$ cat src/rtl/common_chars_pkg.sv
// Shared definitions for the common-characters extraction stage:
// memory geometry defaults, null terminator and FSM state encoding.
package common_chars_pkg;

    localparam int CHAR_AW_DEF = 14;
    localparam int IDX_AW_DEF  = 8;
    localparam int LEN_W_DEF   = 8;

    localparam logic [7:0] NULL_CHAR = 8'h00;

    localparam logic [3:0] ST_IDLE     = 4'd0;
    localparam logic [3:0] ST_IDX_A    = 4'd1;
    localparam logic [3:0] ST_IDX_B    = 4'd2;
    localparam logic [3:0] ST_IDX_WAIT = 4'd3;
    localparam logic [3:0] ST_RD_A     = 4'd4;
    localparam logic [3:0] ST_RD_B     = 4'd5;
    localparam logic [3:0] ST_CMP      = 4'd6;
    localparam logic [3:0] ST_EMIT     = 4'd7;
    localparam logic [3:0] ST_DONE     = 4'd8;

    typedef enum logic [3:0] {
        S_IDLE     = ST_IDLE,
        S_IDX_A    = ST_IDX_A,
        S_IDX_B    = ST_IDX_B,
        S_IDX_WAIT = ST_IDX_WAIT,
        S_RD_A     = ST_RD_A,
        S_RD_B     = ST_RD_B,
        S_CMP      = ST_CMP,
        S_EMIT     = ST_EMIT,
        S_DONE     = ST_DONE
    } state_e;

endpackage

$ cat src/rtl/common_chars.sv
// Walks two null-terminated words in character memory and streams out the
// characters that agree position-by-position (valid/ready byte stream).
//
// state    | meaning
// IDLE     | ready for a request, latches word indices
// IDX_A    | index memory read of word A start address
// IDX_B    | index memory read of word B, capture A start
// IDX_WAIT | capture B start address
// RD_A     | character read at aptr
// RD_B     | character read at bptr, capture char A
// CMP      | compare char A with char B (on read data)
// EMIT     | present matching byte until accepted
// DONE     | results held until request drops
module common_chars
    import common_chars_pkg::*;
#(
    parameter int CHAR_AW = CHAR_AW_DEF,
    parameter int IDX_AW  = IDX_AW_DEF,
    parameter int LEN_W   = LEN_W_DEF
) (
    input  logic               clk_i,
    input  logic               rst_ni,
    input  logic               vld_i,
    input  logic [IDX_AW-1:0]  a_idx_i,
    input  logic [IDX_AW-1:0]  b_idx_i,
    output logic [IDX_AW-1:0]  idx_raddr_o,
    input  logic [CHAR_AW-1:0] idx_rdat_i,
    output logic [CHAR_AW-1:0] char_raddr_o,
    input  logic [7:0]         char_rdat_i,
    output logic               out_vld_o,
    output logic [7:0]         out_dat_o,
    input  logic               out_rdy_i,
    output logic               rdy_o,
    output logic               done_o,
    output logic [LEN_W-1:0]   len_o,
    output logic [1:0]         mism_o
);

    state_e             state_q, state_d;
    logic [IDX_AW-1:0]  a_idx_q, a_idx_d;
    logic [IDX_AW-1:0]  b_idx_q, b_idx_d;
    logic [CHAR_AW-1:0] aptr_q, aptr_d;
    logic [CHAR_AW-1:0] bptr_q, bptr_d;
    logic [7:0]         tmp_q, tmp_d;
    logic [7:0]         out_dat_q, out_dat_d;
    logic [LEN_W-1:0]   len_q, len_d;
    logic [1:0]         mism_q, mism_d;

    always_ff @(posedge clk_i or negedge rst_ni) begin
        if (!rst_ni) begin
            state_q   <= S_IDLE;
            a_idx_q   <= '0;
            b_idx_q   <= '0;
            aptr_q    <= '0;
            bptr_q    <= '0;
            tmp_q     <= '0;
            out_dat_q <= '0;
            len_q     <= '0;
            mism_q    <= '0;
        end else begin
            state_q   <= state_d;
            a_idx_q   <= a_idx_d;
            b_idx_q   <= b_idx_d;
            aptr_q    <= aptr_d;
            bptr_q    <= bptr_d;
            tmp_q     <= tmp_d;
            out_dat_q <= out_dat_d;
            len_q     <= len_d;
            mism_q    <= mism_d;
        end
    end

    always_comb begin
        state_d      = state_q;
        a_idx_d      = a_idx_q;
        b_idx_d      = b_idx_q;
        aptr_d       = aptr_q;
        bptr_d       = bptr_q;
        tmp_d        = tmp_q;
        out_dat_d    = out_dat_q;
        len_d        = len_q;
        mism_d       = mism_q;
        idx_raddr_o  = '0;
        char_raddr_o = '0;

        case (state_q)
            S_IDLE: begin
                if (vld_i) begin
                    a_idx_d = a_idx_i;
                    b_idx_d = b_idx_i;
                    len_d   = '0;
                    mism_d  = '0;
                    state_d = S_IDX_A;
                end
            end
            S_IDX_A: begin
                idx_raddr_o = a_idx_q;
                state_d     = S_IDX_B;
            end
            S_IDX_B: begin
                idx_raddr_o = b_idx_q;
                aptr_d      = idx_rdat_i;
                state_d     = S_IDX_WAIT;
            end
            S_IDX_WAIT: begin
                bptr_d  = idx_rdat_i;
                state_d = S_RD_A;
            end
            S_RD_A: begin
                char_raddr_o = aptr_q;
                aptr_d       = aptr_q + CHAR_AW'(1);
                state_d      = S_RD_B;
            end
            S_RD_B: begin
                char_raddr_o = bptr_q;
                tmp_d        = char_rdat_i;
                bptr_d       = bptr_q + CHAR_AW'(1);
                state_d      = S_CMP;
            end
            S_CMP: begin
                // A null on either side ends the walk without counting a mismatch
                if (tmp_q == NULL_CHAR || char_rdat_i == NULL_CHAR) begin
                    state_d = S_DONE;
                end else if (tmp_q == char_rdat_i) begin
                    out_dat_d = tmp_q;
                    state_d   = S_EMIT;
                end else begin
                    if (mism_q != 2'b11) mism_d = mism_q + 2'd1;
                    state_d = S_RD_A;
                end
            end
            S_EMIT: begin
                if (out_rdy_i) begin
                    if (len_q != '1) len_d = len_q + LEN_W'(1);
                    state_d = S_RD_A;
                end
            end
            S_DONE: begin
                if (!vld_i) state_d = S_IDLE;
            end
            default: state_d = S_IDLE;
        endcase
    end

    assign out_vld_o = (state_q == S_EMIT);
    assign out_dat_o = out_dat_q;
    assign rdy_o     = (state_q == S_IDLE);
    assign done_o    = (state_q == S_DONE);
    assign len_o     = len_q;
    assign mism_o    = mism_q;

endmodule

$ cat config.mk
export PLATFORM = ihp-sg13g2
export DESIGN_NAME = common_chars
export DESIGN_NICKNAME = d
export VERILOG_FILES = /design/src/rtl/common_chars_pkg.sv /design/src/rtl/common_chars.sv
export SDC_FILE = /design/constraint.sdc
export NUM_CORES = 1
export LEC_CHECK = 0
export ABC_AREA = 0
export ABC_CLOCK_PERIOD_IN_PS = 1100
export CAP_MARGIN = 0
export CORE_ASPECT_RATIO = 1.5
export CORE_UTILIZATION = 55
export CTS_CLUSTER_DIAMETER = 120
export DETAILED_ROUTE_END_ITERATION = 7
export DONT_BUFFER_PORTS = 1
export PLACE_DENSITY = 0.76
export SYNTH_ARGS = -nofsm -noshare
export SYNTH_HDL_FRONTEND = slang
export SYNTH_SLANG_ARGS = --single-unit
$ cat constraint.sdc
create_clock -name clk_i -period 1.1 [get_ports clk_i]
set_input_delay 0.11 -clock clk_i [delete_from_list [all_inputs] [get_ports clk_i]]
set_output_delay 0.11 -clock clk_i [all_outputs]
set_load 0.05 [all_outputs]
==> Flow_metrics.wiki, run 1 <==
{| class="wikitable"
! Metric !! Value
|-
| Count of unresolved DRC violations after routing || 0
|-
| Failing checks || fanout limit, setup timing
|-
| Die boundary height || 177 um
|-
| Utilization after layout || 83.0%
|-
| Synthesis-to-layout area growth || 47.9%
|-
| Post-DP HPWL || 11300 um
|-
| Detailed-route wire length || 19700 um
|-
| Crit share post-route || 123%
|-
| Placeable Area || 13200 um2
|-
| Die ar. || 22900 um2
|-
| Setup TNS after final layout || -7.55 ns
|-
| Clock tree from TritonCTS || built
|-
| Nets || 649
|-
| Cell row count || 37
|-
| Part of the Yosys area used for sequential elements || 49.1%
|-
| First-pass GRT wire length || 27700 um
|-
| Cell depth of the worst flop-to-flop path || 10
|-
| Worst slew pin tran || 0.328 ns
|-
| Netlist area before placement || 7390 um2
|-
| Average via count per standard cell || 6.94
|-
| Antenna violations before repair || 0
|-
| Critical path type || reg2out
|-
| Total of flip-flops plus latches after synthesis || 74
|-
| Max-cap violation count || 0
|-
| Number of sinks handled by clock tree synthesis || 74
|-
| Vias after detailed routing || 4240
|-
| Max Clk Rate || 742 MHz
|-
| Vias in the first global route || 4010
|-
| Metal2 layer wirelength in the final routing || 11400 um
|-
| Tightest Hold Check Type || in2async
|-
| Aggregate global-route resource usage || 10.9%
|-
| Maximum number of pins on one net before global-route repair || 75
|-
| H-tree depth || 4
|-
| Highest ir drop seen on vdd || 11.8 mV
|-
| Average cell area after synthesis || 17.1 um2
|-
| Reg clk slew, reported paths || 0.03 ns
|-
| CTS Root Buffer Type || buf_8
|-
| Crit path max-delay family || buffers and inverters
|-
| Max-fanout violation count || 3
|-
| Max stage delay cell, worst path || dfrbpq_2
|-
| Initial drt markers || 425
|-
| Reg2reg setup slack || -0.20 ns
|-
| WL per Instance || 32.2 um
|-
| Worst skew pair latency || 0.30 ns
|-
| Cell variety after synth || 32
|-
| Number of standard cells after synthesis || 433
|-
| Initial core utilization || 56.2%
|-
| Pwr Density || 1380 nW/um2
|-
| Buffering stage count on the worst path with inverters included || 5
|-
| Leading cell type in the layout, fill and taps excluded || dfrbpq_1
|-
| Category of the worst setup path launch point || flip-flop
|-
| Nature of the critical path endpoint || primary output
|-
| Top-level port count || 85
|-
| Final number of hold-violating endpoints || 0
|-
| Status || finished with violations
|-
| Worst slew margin || 86.9%
|-
| Number of clock buffers inserted by TritonCTS || 17
|-
| Worst R2R Start || state_q[1]
|-
| Fraction of layout cells with a size suffix above 1 || 27.0%
|-
| Grt total ovfl || 0
|-
| Routed Metal3 length || 6820 um
|-
| Remaining number of nets flagged by the antenna check after routing || 0
|-
| Taps Inserted || 0
|-
| Largest fanout of any net on the critical path || 8
|-
| Top post-synthesis cells by area || dfrbpq_1, mux2_1, a22oi_1, a21oi_1, o21ai_1
|-
| RSZ-0062 raised after global routing || true
|-
| Crit path time final || 1.35 ns
|-
| Metal4 WL post-DR || 1490 um
|-
| Final count of negative-setup-slack endpoints || 83
|-
| Number of buffers between clock root and the deepest sink || 2
|-
| Total design power || 15.1 mW
|-
| Static leakage power || 266 nW
|-
| Number of I/O port buffers || 0
|-
| Required time of the worst setup path || 0.99 ns
|-
| Filler Cell Count || 446
|-
| Cells along the critical path || nand2b_1, buf_2, buf_2, nor3_2, buf_8, a22oi_1, inv_1, buf_8
|-
| CP Data Arrival Time || 1.24 ns
|-
| Count of warnings emitted by yosys || 1
|-
| Most area-hungry cell type in the Yosys netlist || dfrbpq_1
|-
| Pins over their slew limit || 0
|-
| Final GP Congestion || 0.502
|-
| Commonest cells after routing, fill and taps aside || dfrbpq_1, buf_1, buf_8
|-
| Worst clock skew || 0.00680 ns
|-
| Number of nets produced by synthesis || 475
|-
| DRT Pass-1 Iters || 5
|-
| Diodes inserted || 0
|-
| Setup Slack @ Placement || -0.0952 ns
|-
| Final worst setup slack || -0.248 ns
|-
| Top Layer Used || Metal4
|-
| Die width || 130 um
|-
| FF-to-FF End || aptr_q[3]
|-
| Longest individual stage delay on the worst path || 0.21 ns
|-
| Area share of the leading cell type in the synthesized netlist || 49.1%
|}
-- synthesized netlist by cell type (all sizes together) --
cell type,instances
a221oi,12
and4,3
or3,1
nand3,9
and3,8
nand3b,5
o21ai,28
a21oi,30
a21o,2
mux2,35
and2,8
nor4,12
nor3,9
a22oi,28
buf,29
dfrbpq,74
nand2,26
nand2b,15
inv,44
nand4,7
xor2,10
or2,5
nor2b,3
nor2,30
-- flip-flops by register name, indices dropped and copies added, names as in the netlist --
name and cells:
aptr_q 14, out_dat_o 8, mism_o 2, b_idx_q 8, a_idx_q 8, state_q 4
bptr_q 14, tmp_q 8, len_o 8
-- worst max-delay path by stage --
stage,start,to,slack (ns),depth (start not counted)
5_1_grt,state_q[0],idx_raddr_o[0],-0.33,8
3_3_place_gp,state_q[1],aptr_q[3],-0.02,6
3_5_place_dp,state_q[1],len_o[0],-0.1,6
4_1_cts,state_q[3],char_raddr_o[10],-0.25,7
2_1_floorplan,state_q[0],a_idx_q[1],-0.22,6
6_report,state_q[0],idx_raddr_o[0],-0.25,8
-- through the flow --
step	hold slack [ns]	instances	instance area, um2
finish	0.0246	611	10900
floorplan	0.189	433	7410
global placement	0.195	504	8240
CTS	-0.0813	600	10200
global route	-0.00562	611	10900
detailed placement	0.199	504	8240
-- power by group --
group	internal, mW	switching, mW
logic	3.14	3.17
clock network	2.19	0.936
registers	4.99	0.643
-- area by class of cell --
| class | count | area (um2) | area share (%) |
|---|---|---|---|
| Clock inverter | 6 | 32.7 | 0.299 |
| Timing Repair Buffer | 184 | 2840 | 26.0 |
| Multi-Input combinational cell | 286 | 3400 | 31.1 |
| Inverter | 44 | 274 | 2.51 |
| Clock buffer | 17 | 749 | 6.86 |
| Sequential cell | 74 | 3630 | 33.3 |
-- routing by layer --
metal / vias to the layer above / global-route usage [%]
Metal4: 0 / 1.07
Metal5: - / 0
Metal1: 1940 / -
Metal2: 2081 / 32.2
Metal3: 219 / 13.2
-- what timing repair did --
action	CTS	global route
setup buffers	40	16
pin swaps	30	38
hold endpoints to repair	131	40
endpoints found under the setup margin	71	89
hold buffers	40	2
gates resized for setup	51	88
-- logic make-up (layout without fill, tap and decap cells) --
| group | count (synthesis) | count (layout) | synth area share, % |
|---|---|---|---|
| AND/OR/NAND/NOR | 141 | 141 | 18.2 |
| buffers and inverters | 73 | 251 | 8.25 |
| AO/OA/AOI/OAI | 100 | 100 | 13.9 |
| multiplexers | 35 | 35 | 8.60 |
| XOR/XNOR | 10 | 10 | 1.96 |
| flip-flops | 74 | 74 | 49.1 |
(Power assumes the default switching activity.)
==> run 2, diff against run 1 <==
PLACE_DENSITY = 0.83   (was 0.76)
==> run 2 against run 1 <==
Setup slack improved by 0.0090 ns. Global-route usage fell by 0.19 points. Fmax rose by 0.67%. Die area did not move. Clock skew rose by 0.0023 ns. Sequential power barely moved. The flow still finishes with violations (fanout limit, setup timing). Critical path depth fell by 1. Final cell count rose by 2.8%. Sequential share of layout area rose by 0.18 points. Wire length rose by 5.8%. First-iteration DRC count fell by 7.5%. Power rose by 2.0%.
==> Flow_metrics.wiki, run 2 (synthesized netlist as in run 1, its figures left out) <==
{| class="wikitable"
! Metric !! Value
|-
| Highest ir drop seen on vdd || 8.60 mV (-27%)
|-
| Commonest cells after routing, fill and taps aside || buf_1, dfrbpq_1, buf_8
|-
| Diodes inserted || 0 (unchanged)
|-
| Metal2 layer wirelength in the final routing || 11600 um (+2.2%)
|-
| Die ar. || 22900 um2 (unchanged)
|-
| Final number of hold-violating endpoints || 0 (unchanged)
|-
| DRT Pass-1 Iters || 5 (unchanged)
|-
| Crit path time final || 1.34 ns (-0.00903 ns)
|-
| Fraction of layout cells with a size suffix above 1 || 27.2% (+0.22 points)
|-
| RSZ-0062 raised after global routing || true
|-
| Max Clk Rate || 747 MHz (+0.67%)
|-
| Hold Path Depth || 3
|-
| Required time of the worst setup path || 0.99 ns (about the same)
|-
| Max-fanout violation count || 5 (+2)
|-
| Total design power || 15.4 mW (+2.0%)
|-
| Cell internal pwr || 10.5 mW (+1.3%)
|-
| Pins over their slew limit || 0 (unchanged)
|-
| Tightest Hold Check Type || in2reg
|-
| Switching part of the total || 31.9% (+0.44 points)
|-
| Nets || 666 (+2.6%)
|-
| Synthesis-to-layout area growth || 47.4%
|-
| Number of I/O port buffers || 0 (unchanged)
|-
| H-tree depth || 4 (unchanged)
|-
| Power share of the combinational group || 43.0% (+1.1 points)
|-
| Initial core utilization || 56.2% (unchanged)
|-
| Aggregate global-route resource usage || 10.7% (-0.19 points)
|-
| Clock network power share || 20.2% (-0.5 points)
|-
| Detailed-route wire length || 20800 um (+5.8%)
|-
| Placed cell count || 503 (-0.20%)
|-
| Die boundary height || 177 um (unchanged)
|-
| Number of clock buffers inserted by TritonCTS || 17 (unchanged)
|-
| Placeable Area || 13200 um2 (unchanged)
|-
| Final worst setup slack || -0.239 ns (+0.00903 ns)
|-
| Routed Metal3 length || 6830 um (+0.15%)
|-
| Top Layer Used || Metal5
|-
| Post-DP HPWL || 11600 um (+2.7%)
|-
| Longest individual stage delay on the worst path || 0.20 ns (about the same)
|-
| Clock tree from TritonCTS || built
|-
| Vias in the first global route || 3928 (-2.0%)
|-
| Vias after detailed routing || 4378 (+3.3%)
|-
| Metal4 WL post-DR || 2360 um (+58%)
|-
| Category of the worst setup path launch point || flip-flop
|-
| Cell depth of the worst flop-to-flop path || 6 (-4)
|-
| Grt total ovfl || 0 (unchanged)
|-
| Dominant cell type by count on the critical path || buf_8
|-
| Crit share post-route || 122% (-0.82 points)
|-
| Proportion of power drawn by flip-flops and latches || 36.8% (-0.6 points)
|-
| Cells along the critical path || nand2b_2, buf_2, nor3_2, buf_8, a22oi_1, inv_1, buf_8
|-
| Maximum number of pins on one net before global-route repair || 75 (unchanged)
|-
| Number of buffers between clock root and the deepest sink || 2 (unchanged)
|-
| Average via count per standard cell || 6.97 (+0.46%)
|-
| Final design area excluding fillers || 10900 um2 (-0.30%)
|-
| Setup Slack @ Placement || -0.0413 ns (+0.0538 ns)
|-
| Failing checks || fanout limit, setup timing
|-
| Worst skew pair latency || 0.30 ns (about the same)
|-
| Top-level port count || 85 (unchanged)
|-
| Final GP Congestion || 0.512 (+2.1%)
|-
| Reg clk slew, reported paths || 0.03 ns (about the same)
|-
| CP Data Arrival Time || 1.23 ns (about the same)
|-
| Count of unresolved DRC violations after routing || 0 (unchanged)
|-
| Biggest regs || aptr_q x14, bptr_q x14
|-
| Critical path type || reg2out
|-
| Die width || 130 um (unchanged)
|-
| Max-cap violation count || 0 (unchanged)
|-
| Static leakage power || 276 nW (+3.9%)
|-
| Number of sinks handled by clock tree synthesis || 74 (unchanged)
|-
| Hold WS || 0.0389 ns (+0.0143 ns)
|-
| Nature of the critical path endpoint || primary output
|-
| Worst slew pin tran || 0.714 ns (+0.386 ns)
|-
| Max stage delay cell, worst path || dfrbpq_2
|-
| Final count of negative-setup-slack endpoints || 72 (-13%)
|-
| Filler Cell Count || 400 (-10%)
|-
| Status || finished with violations
|-
| Non-filler instance count after layout || 628 (+2.8%)
|-
| Worst clock skew || 0.00910 ns (+0.00230 ns)
|-
| Initial drt markers || 393 (-7.5%)
|-
| WL per Instance || 33.1 um (+2.9%)
|-
| Remaining number of nets flagged by the antenna check after routing || 0 (unchanged)
|-
| CTS Root Buffer Type || buf_8
|-
| Instance area after placement || 8190 um2 (-0.59%)
|-
| Largest fanout of any net on the critical path || 7 (-1)
|-
| Leading cell type in the layout, fill and taps excluded || buf_1
|-
| Antenna violations before repair || 0 (unchanged)
|-
| Setup TNS after final layout || -9.07 ns (-1.52 ns)
|-
| Cell row count || 37 (unchanged)
|-
| Net switching power || 4.91 mW (+3.4%)
|-
| Taps Inserted || 0 (unchanged)
|-
| Pwr Density || 1410 nW/um2 (+2.3%)
|-
| First-pass GRT wire length || 27500 um (-0.81%)
|-
| Utilization after layout || 82.8% (-0.25 points)
|-
| Worst slew margin || 71.5% (-15 points)
|}
==> run 2: cell types whose count changed in the layout (fill, tap and decap cells not counted), moves of 4 or more <==
cell           delta
buf_1            +10
buf_16            -9
buf_2             +4
buf_8             +9
dfrbpq_1          -5
dfrbpq_2          +5
dlygate4sd3_1     +5
==> run 2: power by group through the flow <==
stage	logic, mW	clock network [mW]	registers, mW
final	6.61	3.11	5.65
after global routing	6.96	3.23	5.74
after CTS	5.48	3.12	5.57
after detailed placement	4.81	0	5.60
after global placement	4.67	0	5.57
after floorplan	2.96	0	5.59
==> run 2: final timing paths <==
check	from	to	slack, ns
max	state_q[1]	idx_raddr_o[7]	-0.24
max in group asynchronous	rst_ni	len_o[0]	0.13
min	idx_rdat_i[2]	aptr_q[2]	0.04
min reg2reg	mism_o[1]	mism_o[1]	0.32
max reg2reg	bptr_q[4]	bptr_q[13]	-0.17
min in group asynchronous	rst_ni	bptr_q[1]	0.49
==> run 2: what timing repair did <==
item | in CTS | in global routing
endpoints found under the setup margin | 55 | 94
hold endpoints to repair | 121 | 8
hold buffers | 40 | 5
pin swaps | 25 | 40
setup buffers | 35 | 30
resized for setup | 59 | 77
==> run 2: worst max-delay path, delay by kind of cell (launching register included) <==
family          cells  cell delay [ns]
simple gates        2             0.28
buf+inv             4             0.40
flops               1             0.20
compound gates      1             0.07
==> run 2: layout make-up <==
cell class | count | area (um2) | share of cell area, %
clock buffer | 17 | 749 | 6.88
clock inverter | 6 | 32.7 | 0.300
inverter | 44 | 270 | 2.48
multi-input combinational | 286 | 3390 | 31.1
sequential | 74 | 3640 | 33.4
timing repair buffer | 201 | 2810 | 25.7
==> run 2: per-layer routing <==
layer	vias up	track usage (%)
Metal1	1972	-
Metal4	3	0.773
Metal3	339	12.3
Metal2	2064	32.8
Metal5	-	0
